==> config.mk <==
export PLATFORM = ihp-sg13g2
export DESIGN_NAME = fmul_issue
export DESIGN_NICKNAME = d
export VERILOG_FILES = /design/src/rtl/fmul_issue.sv
export SDC_FILE = /design/constraint.sdc
export NUM_CORES = 1
export LEC_CHECK = 0
export BUFFER_PORTS_ARGS = -buffer_cell sg13g2_buf_2
export CAP_MARGIN = 20
export CORE_ASPECT_RATIO = 0.7
export CORE_UTILIZATION = 45
export CTS_CLUSTER_DIAMETER = 120
export DETAILED_ROUTE_END_ITERATION = 7
export HOLD_SLACK_MARGIN = 0.12
export MAX_ROUTING_LAYER = Metal4
export PLACE_DENSITY = 0.75
export SETUP_SLACK_MARGIN = 0.5
export SYNTH_ARGS = -nofsm -noshare
export SYNTH_HDL_FRONTEND = slang
export SYNTH_SLANG_ARGS = --single-unit
==> constraint.sdc <==
create_clock -name clk -period 1.9 [get_ports clk]
set_input_delay 0.095 -clock clk [delete_from_list [all_inputs] [get_ports clk]]
set_output_delay 0.095 -clock clk [all_outputs]
set_load 0.005 [all_outputs]
==> src/rtl/fmul_issue.sv <==
// Issue stage in front of the FP multiplier: holds operands for the whole
// operation, runs the order/accepted/done handshake and presents the product.
module fmul_issue #(
  parameter int TAG_W    = 5,
  parameter int MAX_WAIT = 8
) (
  input  logic             clk,
  input  logic             rst,
  input  logic             flush,
  input  logic             in_valid,
  output logic             in_ready,
  input  logic [31:0]      in_rs1,
  input  logic [31:0]      in_rs2,
  input  logic [TAG_W-1:0] in_tag,
  output logic             u_order,
  input  logic             u_accepted,
  input  logic             u_done,
  output logic [31:0]      u_rs1,
  output logic [31:0]      u_rs2,
  input  logic [31:0]      u_rd,
  output logic             out_valid,
  input  logic             out_ready,
  output logic [31:0]      out_data,
  output logic [TAG_W-1:0] out_tag,
  output logic             busy,
  output logic             err
);

  localparam int CNT_W = $clog2(MAX_WAIT + 1);
  localparam logic [CNT_W-1:0] CNT_LAST = CNT_W'(MAX_WAIT - 1);
  localparam logic [CNT_W-1:0] CNT_MAX  = CNT_W'(MAX_WAIT);

  typedef enum logic [2:0] {
    S_IDLE,
    S_ISSUE,
    S_WAIT,
    S_DRAIN,
    S_OUT
  } state_t;

  state_t state, state_nxt;

  logic [31:0]      rs1_q, rs2_q, data_q;
  logic [TAG_W-1:0] tag_q;
  logic [CNT_W-1:0] cnt;
  logic             accept, capture, cnt_clr, expire;

  assign in_ready  = ~flush & ((state == S_IDLE) | ((state == S_OUT) & out_ready));
  assign accept    = in_valid & in_ready;
  assign u_order   = (state == S_ISSUE);
  assign out_valid = (state == S_OUT);
  assign busy      = (state != S_IDLE);
  assign u_rs1     = rs1_q;
  assign u_rs2     = rs2_q;
  assign out_data  = data_q;
  assign out_tag   = tag_q;

  always_ff @(posedge clk) begin
    if (rst) state <= S_IDLE;
    else     state <= state_nxt;
  end

  always_comb begin
    state_nxt = state;
    capture   = 1'b0;
    cnt_clr   = 1'b0;
    expire    = 1'b0;
    case (state)
      S_IDLE: begin
        if (accept) state_nxt = S_ISSUE;
      end
      S_ISSUE: begin
        // once the unit has taken the order it will produce a done we must absorb
        if (u_accepted) begin
          cnt_clr   = 1'b1;
          state_nxt = flush ? S_DRAIN : S_WAIT;
        end else if (flush) begin
          state_nxt = S_IDLE;
        end
      end
      S_WAIT: begin
        if (flush) begin
          state_nxt = u_done ? S_IDLE : S_DRAIN;
        end else if (u_done) begin
          capture   = 1'b1;
          state_nxt = S_OUT;
        end else if (cnt >= CNT_LAST) begin
          expire    = 1'b1;
          state_nxt = S_IDLE;
        end
      end
      S_DRAIN: begin
        if (u_done) begin
          state_nxt = S_IDLE;
        end else if (cnt >= CNT_LAST) begin
          expire    = 1'b1;
          state_nxt = S_IDLE;
        end
      end
      S_OUT: begin
        if (flush)          state_nxt = S_IDLE;
        else if (out_ready) state_nxt = accept ? S_ISSUE : S_IDLE;
      end
      default: state_nxt = S_IDLE;
    endcase
  end

  always_ff @(posedge clk) begin
    if (rst) begin
      rs1_q <= '0;
      rs2_q <= '0;
      tag_q <= '0;
    end else if (accept) begin
      rs1_q <= in_rs1;
      rs2_q <= in_rs2;
      tag_q <= in_tag;
    end
  end

  always_ff @(posedge clk) begin
    if (rst)          data_q <= '0;
    else if (capture) data_q <= u_rd;
  end

  // watchdog counter saturates so a long DRAIN can never wrap past the limit
  always_ff @(posedge clk) begin
    if (rst)
      cnt <= '0;
    else if (cnt_clr)
      cnt <= '0;
    else if (((state == S_WAIT) || (state == S_DRAIN)) && (cnt != CNT_MAX))
      cnt <= cnt + CNT_W'(1);
  end

  always_ff @(posedge clk) begin
    if (rst)         err <= 1'b0;
    else if (expire) err <= 1'b1;
  end

endmodule

### After elaboration in Yosys (flattened, before gate mapping)

Cells that the tools add are included.

| storage, ports and cells | value |
|---|---|
| latch bits | 0 |
| memory bits (read-only) | 0 |
| bits of input ports | 108 |
| memories kept | 0 |
| register bits after elaboration | 109 |
| memory bits (writable) | 0 |
| word-level logic and storage cells | 50 |
| output and inout port bits | 106 |

| operators by class | value |
|---|---|
| equality and inequality tests | 8 |
| reduce and logical (&&, ||, !) cells | 6 |
| bitwise gates (word level) | 5 |
| add/sub/neg operators | 1 |
| shift operators | 0 |
| mux-type cells | 22 |
| $lt $le $gt $ge | 1 |
| multiply operators | 0 |
| div/mod/pow operators | 0 |

Operators with widths:

| operator | number |
|---|---|
| $mux 3 | 9 |
| $pmux 3 s5 | 1 |
| $mux 1 | 10 |
| $eq 3x2->1 const B | 2 |
| $ne 3x2->1 const B | 2 |
| $add 4x1->4 const B | 1 |
| $ge 4x3->1 const B | 1 |
| $ne 4x4->1 const B | 1 |
| $and 1x1->1 | 3 |
| $eq 3x1->1 const B | 1 |
| $eq 3x3->1 const B | 1 |
| $logic_not 3->1 | 1 |
| $reduce_and 3->1 | 1 |
| $reduce_bool 3->1 | 1 |
| $mux 2 | 1 |
| $ne 2x2->1 const B | 1 |
| $pmux 1 s2 | 1 |
| $reduce_or 2->1 | 1 |
| $logic_and 1x1->1 | 1 |
| $logic_or 1x1->1 | 1 |
| $not 1->1 | 1 |
| $or 1x1->1 | 1 |

### Longest topological paths before layout

Gate-level depths: netlist (run 1).

| depth | value |
|---|---|
| depth in word-level cells | 9 |
| depth in mapped cells | 8 |
| gate-level depth less buffers | 4 |

### Least setup slack after synthesis (run 1)

OpenSTA, ideal clock, no wires.

| timing path | value |
|---|---|
| kind | register -> register |
| from | register state[0] |
| to | register rs2_q[0], in the netlist u_rs2[0] |
| required time | 1.775 ns |
| buffers on the path | 4 |
| stages on the path, launching flop included | 9 |
| clock period less this slack | 0.988 ns |
| setup slack | 0.912 ns |
| setup time | 0.125 ns |
| data arrival time | 0.863 ns |
| cells stage by stage | dfrbpq_1 -> buf_8 -> nor3_2 -> and3_1 -> buf_8 -> buf_16 -> buf_16 -> nand2_2 -> a21oi_2 |

| between the ends | value |
|---|---|
| longest elaborated chain between the ends | 5 |
| elaborated cells on any way between the ends | 6 |
| those cells by class | 1 x eq/ne; 4 x bitwise; 1 x reduce/logical |

RTL lines:

| element | line | text |
|---|---|---|
| start: declaration | 41 | `state_t state, state_nxt;` |
| start signal: assignment | 60 | `else state <= state_nxt;` |
| $eq 3x3->1 | 48 | `assign in_ready = ~flush & ((state == S_IDLE) \| ((state == S_OUT) & out_ready));` |
| $and 1x1->1 | 48 |  |
| $or 1x1->1 * | 48 |  |
| $and 1x1->1 * | 48 |  |
| $and 1x1->1 * | 49 | `assign accept = in_valid & in_ready;` |
| end signal: assignment | 115 | `rs2_q <= in_rs2;` |
| end: declaration | 43 | `logic [31:0] rs1_q, rs2_q, data_q;` |

Mark *: on every way between the ends. The rest lies on a longest branch, timed or not.
A chain may end at the register's enable or synchronous reset.

### Worst setup path after layout (run 1)

| timing path | value |
|---|---|
| from | input flush |
| to | register rs1_q[29], in the netlist u_rs1[29] |

| between the ends | value |
|---|---|
| longest elaborated chain between the ends | 3 |

RTL lines:

| element | line | text |
|---|---|---|
| start: declaration | 9 | `input logic flush,` |
| $not 1->1 | 48 |  |
| $and 1x1->1 | 48 |  |
| $and 1x1->1 | 49 |  |
| end signal: assignment | 114 | `rs1_q <= in_rs1;` |
| end: declaration | 43 |  |

Every way passes these cells.

==> results.toml, run 1 <==
[status]
violations = "fanout limit"
status = "finished, violations left"

[power]
power_density_mw_per_mm2 = 403
peakVddDrop_mv = 5.67
power_mw = 5.65
p_leak_nw = 442

[clock_network]
clkTransAtPathRegs_ps = 30
cts_tree = "built"
htreeDepth = 4
cts_buffer_depth = 2
clock_latency_ps = 300
cts_made_buffers = 17
cts.sinks = 109
cts-root-buf = "buf_8"

[critical_path]
critPathSlowestCell = "dlygate4sd3_1"
critical_path.most_common_cell = "buf_2"
required_ps = 2060
cp_data_arrival_time_ps = 1490
crit_chain = "dlygate4sd3_1 -> buf_2 -> nor3_2 -> and3_2 -> buf_2 -> buf_1 -> nand2_1 -> a21oi_1"
endpoint_kind = "flip-flop"
cpPeakStageDelay_ps = 370
critical_path_class = "in2reg"
path_max_fanout = 8
path_delay_family = "buffers and inverters"
critical_path_buf_inv_count = 4
setup.worst_path.start_class = "input pin"

[placement]
gp_congestion = 0.700
placedCellCount = 843
port-buffer-count = 213
pre_cts_slack_ps = 436
place_hpwl_mm = 17.3

[sta]
skew_ps = 6.76
final_max_slew_viol_count = 0
hold_ws_ps = 291
post-route-period-util_pct = 70.1
rsz0062_at_grt = "false"
drv_fanout = 1
fmax_ghz = 0.751
fin_ws_ps = 569
fin_crit_ps = 1330
setup_viol = 0
relSlewSlack_pct = 87.3
final-hold-violation-count = 0
totalNegativeSetupSlack_ps = 0
worstMarginPinSlew_ps = 318

[final_layout]
drive_above_1_share_pct = 27.7
num_antenna_cells = 0
stdcell_count = 972
fillers = 798
final_net_count = 1079
synthToLayoutAreaGrowth_pct = 56.3

[synth]
ys_top_cells_by_count = "195 x nand2_1, 109 x dfrbpq_1, 95 x a21oi_1"
yosysMostFrequentCell = "nand2_1"
yosys-top-cells-area = "dfrbpq_1 60%, nand2_1 16%, a21oi_1 9.6%"
yosys.area.top_type = "dfrbpq_1"
synth.yosys.seq_area_share_pct = 59.5
synth-seq-cells = 109
synth_top_area_share_pct = 59.5
synthFlopType = "dfrbpq_1"
avgSynthCellArea_sq_um = 17.7
ys_types = 30
syn_inst = 508
yosysWarnings = 1
syn_area_sq_mm = 0.00897

[floorplan]
die_h_um = 153
num_rows = 30
n_tap_cell = 0
initial_core_util_pct = 47.0
pin_count = 214
die_area_sq_mm = 0.0312
die_w_um = 204
coreArea_sq_mm = 0.0191

[drt]
wl_per_cell_um = 25.1
num_vias = 4992
first_iter_violations = 232
drc = 0
totalWireLength_mm = 24.4
dr.pass1.iters = 4
viasPerCell = 5.14
ant_nets = 0

[job]
drv_cap = 0

[global_routing]
grt_pass1_wl_mm = 36.7
grt_max_degree = 17
track_usage_pct = 14.3
grt_pass1_vias = 5107
antenna_found_initial = 0
grt_remaining_overflow = 0

[worst_hold_path]
min_path_type = "reg2reg"
==> path summary, 6_finish.rpt <==
path	from	to	slack (ps)	depth (start not counted)
setup / recovery	flush	u_rs1[29]	570	8
hold / removal	err	err	290	2
setup reg to reg	state[1]	u_rs1[29]	600	6
hold reg to reg	err	err	290	2
==> layer usage <==
metal	GRT usage, %	routed length (um)	vias up	share of wire [%]
Metal5	-	0	-	0
Metal4	0.372	935	0	3.8
Metal3	14.6	9890	133	41
Metal2	28.0	13600	2298	56
Metal1	-	-	2561	-
==> placed cells by master (no fill, tap or decap), drive strengths merged <==
cell	instances
a21oi	105
or4	1
dfrbpq	109
a221oi	1
or2	1
and3	2
and2	3
tiehi	109
o21ai	4
nor2	11
xor2	2
buf	282
xnor2	1
nor3	2
or3	1
nand2b	4
inv	7
nor2b	2
a22oi	4
nor4	2
nand2	205
dlygate4sd3	109
nand3	5
==> final cells by class <==
type	count	area, sq um	share of cell area (%)
clock inverters	3	16.3	0.116
tie cells	109	791	5.64
inverters	4	21.8	0.155
repair buffers	374	4120	29.4
flip-flops and latches	109	5340	38.1
multi-input cells	356	2990	21.3
clock buffers	17	749	5.34
==> kinds of logic after synthesis <==
logic type                Yosys count  share of synthesized area (%)
buffers and inverters              42                           7.16
other                               1                         0.0809
xor gates and xnor gates            3                          0.485
and+or+nand+nor                   239                           20.5
AOI/OAI and AO/OA                 114                           12.3
DFF                               109                           59.5
==> state kept, by name, summed over array words and instances, names as in the netlist <==
name and cells:
out_data 32, out_tag 5, u_rs2 32, cnt 4, err 1, state 3
u_rs1 32
==> worst min-delay path, cell delays in order (launching register included) <==
cell and delay (ps):
dfrbpq_1 180, a21oi_1 40, nor2_1 30
==> through the flow <==
stage	utilization [%]	cell area (sq um)
final	73.4	14000
after global routing	73.4	14000
after CTS	73.3	14000
after detailed placement	59.9	11500
after global placement	59.9	11500
after floorplan	-	9760
==> what timing repair did <==
action / 4_1_cts / 5_1_grt
endpoints found under the setup margin: 15 / 64
hold buffers: 109 / 0
resized for setup: 2 / 13
setup buffers: 0 / 0
endpoints found under the hold margin: 105 / 0
==> power breakdown <==
group | total (mW) | switching, mW | internal, mW
combinational | 0.511 | 0.230 | 0.281
clock | 1.90 | 0.634 | 1.26
sequential | 3.24 | 0.0303 | 3.21
No activity file was read; power rests on OpenSTA's default activity.
==> run 2, diff against run 1 <==
--- a/config.mk
+++ b/config.mk
@@ -13,7 +13,7 @@
 export DETAILED_ROUTE_END_ITERATION = 7
 export HOLD_SLACK_MARGIN = 0.12
 export MAX_ROUTING_LAYER = Metal4
-export PLACE_DENSITY = 0.75
+export PLACE_DENSITY = 0.78
 export SETUP_SLACK_MARGIN = 0.5
 export SYNTH_ARGS = -nofsm -noshare
 export SYNTH_HDL_FRONTEND = slang
==> constraint.sdc (replaced) <==
create_clock -name clk -period 1.1 [get_ports clk]
set_input_delay 0.055 -clock clk [delete_from_list [all_inputs] [get_ports clk]]
set_output_delay 0.055 -clock clk [all_outputs]
set_load 0.005 [all_outputs]
==> run 2 against run 1 <==
The run ends with fanout limit, setup timing unresolved. Flip-flop and latch count is the same. Sequential share of layout area shrank 6.4 points. Sequential power is 74% higher. Clock skew grew 1.0 ps. Largest power group unchanged. Critical endpoint is now u_rs2[25]. Highest routed layer unchanged. Hold slack got worse by 240 ps.
==> results.toml, run 2 (synthesis gave the netlist of run 1 again) <==
[status]
status = "finished, violations left"
violations = "fanout limit, setup timing"

[clock_network]
cts.sinks = 109
cts-root-buf = "buf_8"
cts_buffer_depth = 2
clock_latency_ps = 310
cts_made_buffers = 17
cts_tree = "built"
clkTransAtPathRegs_ps = 30
htreeDepth = 4

[drt]
wl_per_cell_um = 33.6
viasPerCell = 5.84
ant_nets = 0
num_vias = 6584
dr.pass1.iters = 4
drc = 0
first_iter_violations = 670
totalWireLength_mm = 37.8

[global_routing]
grt_max_degree = 17
grt_pass1_wl_mm = 46.7
track_usage_pct = 18.4
grt_pass1_vias = 6115
grt_remaining_overflow = 0
antenna_found_initial = 0

[sta]
relSlewSlack_pct = 87.6
final_max_slew_viol_count = 0
post-route-period-util_pct = 104
hold_ws_ps = 50.5
worstMarginPinSlew_ps = 312
fin_ws_ps = -47.7
fmax_ghz = 0.871
skew_ps = 7.79
setup_viol = 18
drv_fanout = 1
rsz0062_at_grt = "true"
fin_crit_ps = 1150
final-hold-violation-count = 0

[floorplan]
die_area_sq_mm = 0.0312
num_rows = 30
die_w_um = 204
coreArea_sq_mm = 0.0191
pin_count = 214
initial_core_util_pct = 47.0
n_tap_cell = 0
die_h_um = 153

[final_layout]
mostFrequentLayoutCell = "buf_2"
stdcell_count = 1128
synthToLayoutAreaGrowth_pct = 92.2
final_net_count = 1224
finalInstanceArea_sq_mm = 0.0172
multi_input_area_sq_mm = 0.00380
num_antenna_cells = 0
final_cell_mix = "206 x buf_2, 157 x buf_1, 109 x tiehi, 107 x dlygate4sd3_1, 103 x nand2_2"
drive_above_1_share_pct = 49.3
fillers = 437
seq_area_sq_mm = 0.00546

[worst_hold_path]
min_path_type = "in2reg"

[placement]
place_hpwl_mm = 17.7
gp_congestion = 0.737
placedCellCount = 849
port-buffer-count = 213
dpl_cell_area_sq_mm = 0.0118

[power]
power_density_mw_per_mm2 = 620
p_leak_nw = 345
peakVddDrop_mv = 11.3

[critical_path]
cp_data_arrival_time_ps = 1320
path_max_fanout = 8
setup.worst_path.start_class = "flip-flop"
critical_path_class = "reg2reg"
required_ps = 1270
endpoint_kind = "flip-flop"

[job]
drv_cap = 0
-- run 2: layout make-up --
| cell class | instances | share of cell area, % |
|---|---|---|
| repair buffers | 519 | 36.6 |
| flip-flops and latches | 109 | 31.7 |
| multi-input cells | 356 | 22.0 |
| clock buffers | 28 | 4.81 |
| tie cells | 109 | 4.59 |
| inverters | 4 | 0.168 |
| clock inverters | 3 | 0.0947 |
-- run 2: report_power, final --
part	switching [mW]	internal [mW]	total, mW
clock network	1.31	2.30	3.62
registers	0.0696	5.58	5.65
logic	0.657	0.775	1.43
total	2.04	8.65	10.7
-- run 2: routing by layer --
metal,up-vias,track usage (%),wire length [um]
Metal1,2867,-,-
Metal2,3145,36.4,19200
Metal5,-,-,0
Metal4,0,1.45,4220
Metal3,572,17.6,14400
-- run 2: worst max-delay path, stage by stage, from the launching register on --
cell and delay [ps]:
dfrbpq_2 200, nor3_2 170, nand3_1 160, buf_4 120
buf_16 90, buf_2 100, nand2_1 70, a21oi_1 100
-- run 2: timing repair --
action,CTS,global route
pin swaps,47,44
resized for setup,155,165
setup buffers,94,47
endpoints found under the hold margin,109,4
hold buffers,106,1
endpoints found under the setup margin,215,215
-- run 2: metrics by stage --
stage          TNS [ps]  power (mW)  worst slack [ps]  util (%)
2_1_floorplan         0        5.99               146         -
3_3_place_gp          0        6.27              53.3      61.7
3_5_place_dp          0        6.29              5.62      61.7
4_1_cts               0        10.2               114      83.6
5_1_grt           -1990        10.9              -102      90.3
6_report           -257        10.7             -47.7      90.3
-- run 2: worst paths after layout --
| path | slack, ps | end | cells after the start | startpoint |
|---|---|---|---|---|
| worst max register to register | -50 | u_rs2[25] | 7 | state[0] |
| worst min register to register | 310 | u_rs2[6] | 2 | u_rs2[6] |
| worst max-delay path | -50 | u_rs2[25] | 7 | state[0] |
| worst min-delay path | 50 | state[1] | 3 | u_accepted |
